==> src/rtl/stream_rr_arbiter.sv <==
// Round-robin arbiter that merges nports val/rdy request streams into one
// downstream val/rdy stream. The winning message is held in a one-entry
// output register and tagged with its source port index. The register can
// refill in the same cycle it drains, so it sustains one message per cycle.
//
// state  | meaning
// -------+-----------------------------------------------------------------
// empty  | r_full=0: output register free, any valid requester may win
// full   | r_full=1: r_buf_msg/r_buf_src presented downstream until taken
module stream_rr_arbiter #(
  parameter int nports = 2,
  parameter int nbits  = 32
) (
  input  logic                       clk,
  input  logic                       reset,
  input  logic [nbits-1:0]           istream_msg [nports],
  input  logic                       istream_val [nports],
  output logic                       istream_rdy [nports],
  output logic [nbits-1:0]           ostream_msg,
  output logic [$clog2(nports)-1:0]  ostream_src,
  output logic                       ostream_val,
  input  logic                       ostream_rdy
);

  localparam int SW = $clog2(nports);

  logic             r_full;
  logic [nbits-1:0] r_buf_msg;
  logic [SW-1:0]    r_buf_src;
  logic [SW-1:0]    r_ptr;

  logic             w_can_accept;
  logic             w_grant_any;
  logic [SW-1:0]    w_grant_idx;
  logic             w_grant;
  logic [SW-1:0]    w_ptr_next;

  // The register can take a new entry if it is empty or is being drained now.
  assign w_can_accept = !r_full || ostream_rdy;
  assign w_grant      = !reset && w_can_accept && w_grant_any;

  // Rotating priority search starting at r_ptr. Walking from the far end back
  // towards r_ptr lets the nearest valid port overwrite the earlier picks.
  always_comb begin
    int            j;
    logic [SW-1:0] cand;
    w_grant_any = 1'b0;
    w_grant_idx = '0;
    j           = 0;
    cand        = '0;
    for (int i = nports - 1; i >= 0; i--) begin
      j = int'(r_ptr) + i;
      if (j >= nports) j = j - nports;
      cand = SW'(j);
      if (istream_val[cand]) begin
        w_grant_any = 1'b1;
        w_grant_idx = cand;
      end
    end
  end

  // One-hot ready back to the winner only; reset forces every ready low.
  always_comb begin
    for (int k = 0; k < nports; k++) begin
      istream_rdy[k] = w_grant && (w_grant_idx == SW'(k));
    end
  end

  // Pointer wraps explicitly so it never reaches nports when nports is not 2^n.
  assign w_ptr_next = (w_grant_idx == SW'(nports - 1)) ? '0 : w_grant_idx + 1'b1;

  // Output register and priority pointer update.
  always_ff @(posedge clk) begin
    if (reset) begin
      r_full    <= 1'b0;
      r_buf_msg <= '0;
      r_buf_src <= '0;
      r_ptr     <= '0;
    end else if (w_grant) begin
      r_full    <= 1'b1;
      r_buf_msg <= istream_msg[w_grant_idx];
      r_buf_src <= w_grant_idx;
      r_ptr     <= w_ptr_next;
    end else if (r_full && ostream_rdy) begin
      r_full    <= 1'b0;
    end
  end

  assign ostream_val = r_full;
  assign ostream_msg = r_buf_msg;
  assign ostream_src = r_buf_src;

endmodule

==> config.mk <==
export PLATFORM = asap7
export DESIGN_NAME = stream_rr_arbiter
export DESIGN_NICKNAME = d
export VERILOG_FILES = /design/src/rtl/stream_rr_arbiter.sv
export SDC_FILE = /design/constraint.sdc
export NUM_CORES = 1
export LEC_CHECK = 0
export BUFFER_PORTS_ARGS = -buffer_cell BUFx2_ASAP7_75t_R
export CAP_MARGIN = 20
export CORE_ASPECT_RATIO = 1.75
export CORE_MARGIN = 3
export CORE_UTILIZATION = 35
export CORNER = TC
export CTS_BUF_LIST = BUFx16f_ASAP7_75t_R
export DETAILED_ROUTE_END_ITERATION = 10
export GPL_ROUTABILITY_DRIVEN = 0
export GPL_TIMING_DRIVEN = 0
export HOLD_SLACK_MARGIN = 12.0
export SYNTH_ARGS = -nofsm -noshare
export SYNTH_HDL_FRONTEND = slang
export SYNTH_SLANG_ARGS = --single-unit
==> constraint.sdc <==
# times in ps, capacitances in fF
create_clock -name clk -period 252 [get_ports clk]
set_input_delay 50.4 -clock clk [delete_from_list [all_inputs] [get_ports clk]]
set_output_delay 50.4 -clock clk [all_outputs]
set_load 0.5 [all_outputs]
==> qor.yml, run 1 <==
outcome:
  status: "finished with violations"
  violations: "setup timing"
place:
  placed_cell_area_um2: 39.2
  io_buffers: 103
  dp_hpwl_um: 778
drt:
  dr.pass1.iters: 2
  drt_wl_total_um: 925
  drt_iter0_drc: 20
  wl_per_cell_um: 2.13
  dr_wl_m4_um: 129
  wl_m3_um: 387
  num_vias: 2362
  via_per_inst: 5.44
  drt-m2-wl_um: 257
  drc: 0
  ant_nets: 0
flow_run:
  cap_violations: 0
logic_synthesis:
  synthCells: 232
  synth_area_um2: 29.2
  synth_nets: 301
  syn_avg_cell_area_um2: 0.126
  synth.distinct_cells: 19
  synth-seq-cells: 35
  synth_top_area_share: 0.349
  yosysWarningCount: 1
  synth_area_leaders: "DFFHQNx1 35%, AO21x1 19%, NOR3x1 18%"
  synth-seq-area-share: 0.349
  post-synth-top-area-cell: "DFFHQNx1"
clock_tree:
  cts_root_buf: "BUFx16f"
  htreeDepth: 2
  clockBufferDepth: 2
  path_clk_slew_ps: 10
  ctsHoldBuffers: 0
  clock_latency_ps: 39
  cts_tree: "built"
  numCtsBuffers: 5
  cts_sinks: 35
min_path:
  holdCritPathClass: "input pin to flop"
worst_setup_path:
  rrSetupSlack_ps: 10
  critical_path_required_ps: 202
  cp_num_buf_inv: 1
  crit_chain: "OR2x2 -> OA211x2 -> AND2x4 -> BUFx6f"
  cp_max_fo: 5
  cpLargestDelayFamily: "simple AND/OR/NAND/NOR gates"
  critPathMaxStageDelay_ps: 52
  startpoint_type: "flop"
  path_class: "flop to output pin"
  arrival_ps: 214
  cpMaxStageDelayCell: "DFFHQNx1"
  endpoint_kind: "output pin"
sta:
  timing.slew.headroom: 0.784
  setup_ws_ps: -12.3
  max_freq_ghz: 3.78
  worst_slew_pin_slew_ps: 69.1
  rsz0062_at_grt: "true"
  setup_viol: 2
  timing.final.crit_share: 1.05
  layout_min_cycle_time_ps: 264
  fin_skew_ps: 1.89
  hold_violations: 0
  slew_violations: 0
finish:
  fin_area_um2: 41.6
  fillCellCount: 490
  utilization: 0.522
  multiInputGateArea_um2: 15.2
  drive_gt1_frac: 0.506
  nets: 418
  antennaDiodeCount: 0
  area_growth_pct: 42.4
  seq_area_um2: 10.2
grt:
  grt_pass1_wl_um: 1340
  grt_max_degree: 11
  grt_pass1_vias: 2508
  globalRouteTotalUtil: 0.0471
  gr-total-overflow: 0
floorplanning:
  die_area_um2: 233
  rows: 43
  dieHeight_um: 18.1
  core-area_um2: 79.6
  ios: 105
  fp.dieW_um: 12.9
  initial_core_util: 0.367
power:
  p_switching_w: 0.000134
  leakage_nw: 35.3
  comb_power_share: 0.246
  internal_power_w: 0.000402
  power_w: 0.000536
  p_seq_frac: 0.378
  clock_power_share: 0.376
  swShare: 0.250
  p_per_area_nw_per_um2: 12900
  peakVddDrop_v: 0.00475
==> final cells by class <==
cell class / count / area share
clock buffer: 5 / 0.0386
multi-input combinational: 139 / 0.366
inverter: 37 / 0.0407
clock inverter: 1 / 0.00105
tap: 86 / 0.0603
buffer: 19 / 0.0445
sequential: 35 / 0.245
timing repair buffer: 112 / 0.203
==> state kept, by name, summed over array words and instances (netlist names) <==
name and count:
ostream_src 1, r_ptr 1, ostream_msg 32, ostream_val 1
==> worst register-to-register path: cells and delay by family, from the launching register on <==
kind / cells / stage delay [ps]
compound gates: 2 / 67
buf+inv: 2 / 63
flops: 1 / 52
simple gates: 2 / 48
==> stage by stage <==
stage          cells  worst slack [ps]  setup TNS [ps]  hold slack, ps
3_5_place_dp     421             -22.5           -35.0            57.8
5_1_grt          434             -18.8           -33.2            36.9
2_1_floorplan    232              20.6               0            55.6
3_3_place_gp     421             -22.6           -35.4            58.1
6_report         434             -12.3           -19.5            37.0
4_1_cts          431             -18.1           -36.1            35.8
==> cell usage after synthesis <==
cell / number
AOI21x1: 1
AOI211x1: 1
INVx2: 1
OA21x2: 33
OA211x2: 1
AND2x2: 1
OR2x2: 1
BUFx5: 1
BUFx12f: 1
BUFx4f: 6
INVx1: 36
DFFHQNx1: 35
NOR2x1: 4
NOR3x1: 32
AND2x4: 1
BUFx3: 1
BUFx2: 10
BUFx6f: 2
AO21x1: 64
==> kinds of logic after synthesis <==
kind of cell	count (synthesis)	synth area share
buf+inv	58	0.131
simple gates	39	0.199
compound gates	100	0.321
flops	35	0.349
==> power by group through the flow <==
stage	combinational, W	clock (W)	sequential, W
after floorplan	0.0000831	0	0.000205
after global placement	0.000130	0	0.000206
after detailed placement	0.000130	0	0.000206
after CTS	0.000134	0.000204	0.000203
after global routing	0.000140	0.000209	0.000204
final	0.000132	0.000201	0.000203
==> cell usage in the layout (no fill, tap or decap), drive strengths merged <==
cell type,count
OA21,33
OA211,1
INV,38
AOI21,1
BUF,136
AND2,2
DFFHQN,35
AOI211,1
OR2,1
AO21,64
NOR3,32
NOR2,4
==> metal layers <==
metal	up-vias	global-route usage
M7	-	0
M5	4	0.0445
M6	2	0
M3	128	0.0864
M4	86	0.0381
M1	1003	-
M2	1139	0.0675
==> path summary, 6_finish.rpt <==
| check | endpoint | start | depth (start not counted) |
|---|---|---|---|
| worst min register to register | r_ptr | r_ptr | 1 |
| worst max register to register | ostream_msg[30] | ostream_val | 6 |
| worst min-delay path | ostream_val | istream_val[0] | 3 |
| worst max-delay path | istream_rdy[0] | ostream_val | 4 |
==> what timing repair did <==
item / 4_1_cts / 5_1_grt
setup buffers: 5 / 4
pin swaps: 2 / 1
gates resized for setup: 10 / 0
endpoints found under the setup margin: 2 / 2
hold endpoints to repair: 0 / 0
Note: power is estimated with default switching activity, not from simulation.
==> inputs of run 2 (changes only) <==
--- a/config.mk
+++ b/config.mk
@@ -9,13 +9,14 @@
 export CAP_MARGIN = 20
 export CORE_ASPECT_RATIO = 1.75
 export CORE_MARGIN = 3
-export CORE_UTILIZATION = 35
+export CORE_UTILIZATION = 30
 export CORNER = TC
 export CTS_BUF_LIST = BUFx16f_ASAP7_75t_R
 export DETAILED_ROUTE_END_ITERATION = 10
 export GPL_ROUTABILITY_DRIVEN = 0
 export GPL_TIMING_DRIVEN = 0
 export HOLD_SLACK_MARGIN = 12.0
+export SETUP_SLACK_MARGIN = 2.0
 export SYNTH_ARGS = -nofsm -noshare
 export SYNTH_HDL_FRONTEND = slang
 export SYNTH_SLANG_ARGS = --single-unit
==> qor.yml, run 2 (same netlist as run 1, synthesis figures left out) <==
outcome:
  status: "finished with violations"
  violations: "setup timing"
grt:
  grtUsagem3: 0.0825
  globalRouteTotalUtil: 0.0451
  grtUsagem4: 0.0292
  grt_pass1_vias: 2568
  gr-total-overflow: 0
  busiest_layer: "M3"
  grt_max_degree: 11
  gr-usage-m2: 0.0630
  grt_pass1_wl_um: 1410
clock_tree:
  clockBufferDepth: 2
  cts_sinks: 35
  htreeDepth: 2
  path_clk_slew_ps: 10
  numCtsBuffers: 5
  clock_latency_ps: 40
  cts_tree: "built"
  ctsHoldBuffers: 0
  cts_root_buf: "BUFx16f"
finish:
  layout_common_cells: "110 x BUFx2, 64 x AO21x1, 36 x INVx1"
  final_common_cell: "BUFx2"
  multiInputGateArea_um2: 15.3
  nets: 418
  seq_area_um2: 10.2
  antennaDiodeCount: 0
  drive_gt1_frac: 0.509
  fillCellCount: 543
  area_growth_pct: 44.2
  largest_reg_flops: 32
drt:
  drt_wl_total_um: 948
  drt_iter0_drc: 38
  num_vias: 2397
  via_per_inst: 5.40
  dr.pass1.iters: 4
  drc: 0
  ant_nets: 0
  wl_per_cell_um: 2.14
min_path:
  holdCritPathClass: "input pin to flop"
  whs_path_depth: 3
place:
  pre_cts_ws_ps: -20.7
  io_buffers: 103
  dp_hpwl_um: 809
floorplanning:
  rows: 47
  fp.dieW_um: 13.5
  dieHeight_um: 19.1
  ios: 105
  die_area_um2: 256
  core-area_um2: 93.9
  initial_core_util: 0.311
worst_setup_path:
  r2r-end: "ostream_msg[27]"
  startpoint_type: "flop"
  worstRegToRegCells: 6
  arrival_ps: 222
  cp-startpoint: "ostream_val"
  critical_path_required_ps: 202
  r2r_start: "ostream_val"
  endpoint_kind: "output pin"
  cp_max_fo: 5
  path_class: "flop to output pin"
  rrSetupSlack_ps: 20
  crit_end: "istream_rdy[0]"
sta:
  setup_viol: 2
  rsz0062_at_grt: "true"
  layout_min_cycle_time_ps: 272
  hold_violations: 0
  slew_violations: 0
  max_freq_ghz: 3.67
  setup_ws_ps: -20.2
  holdWs_ps: 36.3
  timing.slew.headroom: 0.789
  fin_skew_ps: 1.63
  timing.final.crit_share: 1.08
  worst_slew_pin_slew_ps: 67.7
power:
  comb_power_share: 0.244
  peakVddDrop_v: 0.00323
  leakage_nw: 35.7
  p_per_area_nw_per_um2: 12900
  p_switching_w: 0.000141
  power_w: 0.000545
  internal_power_w: 0.000404
  clock_power_share: 0.385
  p_seq_frac: 0.371
  swShare: 0.258
flow_run:
  cap_violations: 0
## run 2: area by class of cell
cell class / count / share of cell area
Tap cell: 94 / 0.0651
Sequential cell: 35 / 0.242
Clock buffer: 5 / 0.0381
Clock inverter: 3 / 0.00381
Inverter: 37 / 0.0402
Multi-Input combinational cell: 139 / 0.363
Buffer: 20 / 0.0502
Timing Repair Buffer: 111 / 0.197
## run 2: worst min-delay path by stage
stage                              start     endpoint  slack, ps
after floorplan                    r_ptr        r_ptr         56
after global placement             r_ptr        r_ptr         57
after detailed placement           r_ptr        r_ptr         57
after CTS                 istream_val[0]  ostream_val         35
after global routing      istream_val[0]  ostream_val         37
final                     istream_val[0]  ostream_val         36
## run 2: repair_timing
item	4_1_cts	5_1_grt
setup buffers	5	3
endpoints found under the hold margin	0	0
resized for setup	10	1
pin swaps	2	2
endpoints found under the setup margin	2	2
## run 2: worst max-delay path, stage by stage (launching register included)
cell and delay (ps):
DFFHQNx1 52, OR2x2 28, OA211x2 44, BUFx12f 22
AND2x4 19, BUFx6f 16
## run 2: routing by layer
layer	vias to the layer above	routed length [um]
M4	78	114
M6	0	0
M5	0	174
M2	1192	257
M7	-	0
M1	1005	-
M3	122	401
## run 2: per-stage QoR
stage               TNS (ps)  cells  cell area [um^2]  utilization
global route           -53.3    444              42.1        0.449
finish                 -39.5    444              42.1        0.449
CTS                    -38.9    441              41.8        0.446
global placement       -33.9    429              39.5        0.420
detailed placement     -33.3    429              39.5        0.420
floorplan                  0    232              29.2            -
## run 2: power groups by stage
stage          Combinational, W  Sequential [W]  Clock [W]
2_1_floorplan         0.0000831        0.000205          0
3_3_place_gp           0.000130        0.000206          0
3_5_place_dp           0.000131        0.000206          0
4_1_cts                0.000135        0.000203   0.000211
5_1_grt                0.000141        0.000203   0.000218
6_report               0.000133        0.000202   0.000210
==> inputs of run 3 (changes only) <==
--- a/config.mk
+++ b/config.mk
@@ -9,13 +9,14 @@
 export CAP_MARGIN = 20
 export CORE_ASPECT_RATIO = 1.75
 export CORE_MARGIN = 3
-export CORE_UTILIZATION = 30
+export CORE_UTILIZATION = 40
 export CORNER = TC
 export CTS_BUF_LIST = BUFx16f_ASAP7_75t_R
 export DETAILED_ROUTE_END_ITERATION = 10
 export GPL_ROUTABILITY_DRIVEN = 0
 export GPL_TIMING_DRIVEN = 0
 export HOLD_SLACK_MARGIN = 12.0
+export PLACE_DENSITY = 0.7
 export SETUP_SLACK_MARGIN = 2.0
 export SYNTH_ARGS = -nofsm -noshare
 export SYNTH_HDL_FRONTEND = slang
==> qor.yml, run 3 (same netlist as run 1, synthesis figures left out) <==
outcome:
  status: "finished with violations"
  violations: "setup timing"
clock_tree:
  htreeDepth: 2
  cts_sinks: 35
  path_clk_slew_ps: 10
  clock_latency_ps: 40
  cts_tree: "built"
  cts_root_buf: "BUFx16f"
  clockBufferDepth: 2
  numCtsBuffers: 5
floorplanning:
  dieHeight_um: 17.3
  rows: 40
  ios: 105
  die_area_um2: 216
  initial_core_util: 0.421
  core-area_um2: 69.4
  fp.dieW_um: 12.5
worst_setup_path:
  startpoint_type: "flop"
  path_class: "flop to output pin"
  endpoint_kind: "output pin"
  critPathMaxStageDelay_ps: 52
  critical_path_required_ps: 202
  cpLargestDelayFamily: "simple AND/OR/NAND/NOR gates"
  arrival_ps: 212
  crit_chain: "OR2x2 -> OA211x2 -> AND2x4 -> BUFx6f"
  cp_num_buf_inv: 1
  cpMaxStageDelayCell: "DFFHQNx1"
  worstRegToRegCells: 6
  worstSetupPathDepth: 4
  cp_max_fo: 5
min_path:
  holdCritPathClass: "input pin to flop"
  whs_path_depth: 3
sta:
  worst_slew_pin_slew_ps: 68.1
  setup_ws_ps: -10.0
  rsz0062_at_grt: "true"
  timing.final.crit_share: 1.04
  setup_viol: 2
  timing.slew.headroom: 0.787
  layout_min_cycle_time_ps: 262
  max_freq_ghz: 3.82
  hold_violations: 0
  fin_skew_ps: 2.29
  slew_violations: 0
grt:
  grt_pass1_wl_um: 1330
  grt_pass1_vias: 2449
  gr-total-overflow: 0
  grt_max_degree: 11
  globalRouteTotalUtil: 0.0505
drt:
  via_per_inst: 5.63
  drc: 0
  drt_iter0_drc: 37
  dr.pass1.iters: 4
  num_vias: 2405
  wl_per_cell_um: 2.13
  ant_nets: 0
  drt_wl_total_um: 908
finish:
  utilization: 0.595
  area_growth_pct: 41.3
  largest_reg_flops: 32
  nets: 415
  layout_common_cells: "110 x BUFx2, 64 x AO21x1, 37 x INVx1"
  antennaDiodeCount: 0
  fillCellCount: 424
  drive_gt1_frac: 0.501
  final_common_cell: "BUFx2"
power:
  peakVddDrop_v: 0.00415
  power_w: 0.000540
  p_per_area_nw_per_um2: 13100
  leakage_nw: 35.0
flow_run:
  cap_violations: 0
place:
  io_buffers: 103
  dp_hpwl_um: 759
run 3: cell type report:
type                       instances  area (um^2)  area share
tap                               80         2.33      0.0565
timing repair buffer             109         8.12       0.197
clock buffer                       5         1.60      0.0389
multi-input combinational        139         15.3       0.371
sequential                        35         10.2       0.247
inverter                          37         1.68      0.0406
clock inverter                     3        0.146     0.00353
buffer                            19         1.88      0.0456
run 3: worst register-to-register path, stage by stage, from the launching register on:
cell	delay, ps
DFFHQNx1	52
OR2x2	28
OA211x2	48
BUFx3	29
BUFx3	33
NOR3x1	20
AO21x1	19
run 3: through the flow:
step                      worst slack (ps)  instances  area, um^2  hold WS (ps)  TNS, ps
after detailed placement             -21.3        415        39.0          57.0    -33.8
after floorplan                       20.6        232        29.2          55.6        0
final                                -10.0        427        41.3          37.2    -18.8
after global routing                 -16.9        427        41.3          37.4    -33.5
after CTS                            -18.6        427        41.3          35.4    -37.1
after global placement               -20.5        415        39.0          57.9    -33.3
run 3: path summary, 6_finish.rpt:
kind | startpoint | to | slack, ps
hold reg to reg | r_ptr | r_ptr | 60
hold / removal | istream_val[0] | ostream_val | 37
setup / recovery | ostream_val | istream_rdy[0] | -10
setup reg to reg | ostream_val | ostream_msg[27] | 11
run 3: what timing repair did:
action                     in CTS  in global routing
resized for setup               9                  2
setup endpoints to repair       2                  2
setup buffers                   5                  1
pin swaps                       2                  1
hold endpoints to repair        0                  0
hold buffers                    0                  0
run 3: per-layer routing:
layer | vias up | wire length, um | track usage
M1 | 999 | - | -
M2 | 1191 | 253 | 0.0751
M3 | 132 | 374 | 0.0872
M4 | 83 | 138 | 0.0425
M5 | 0 | 141 | 0.0492
M6 | 0 | 0 | 0
M7 | - | 0 | 0
run 3: report_power, final:
group / internal [W] / leakage (nW) / total, W / switching [W]
combinational: 0.0000736 / 24.4 / 0.000130 / 0.0000564
clock: 0.000139 / 2.66 / 0.000207 / 0.0000683
sequential: 0.000189 / 7.92 / 0.000203 / 0.0000132
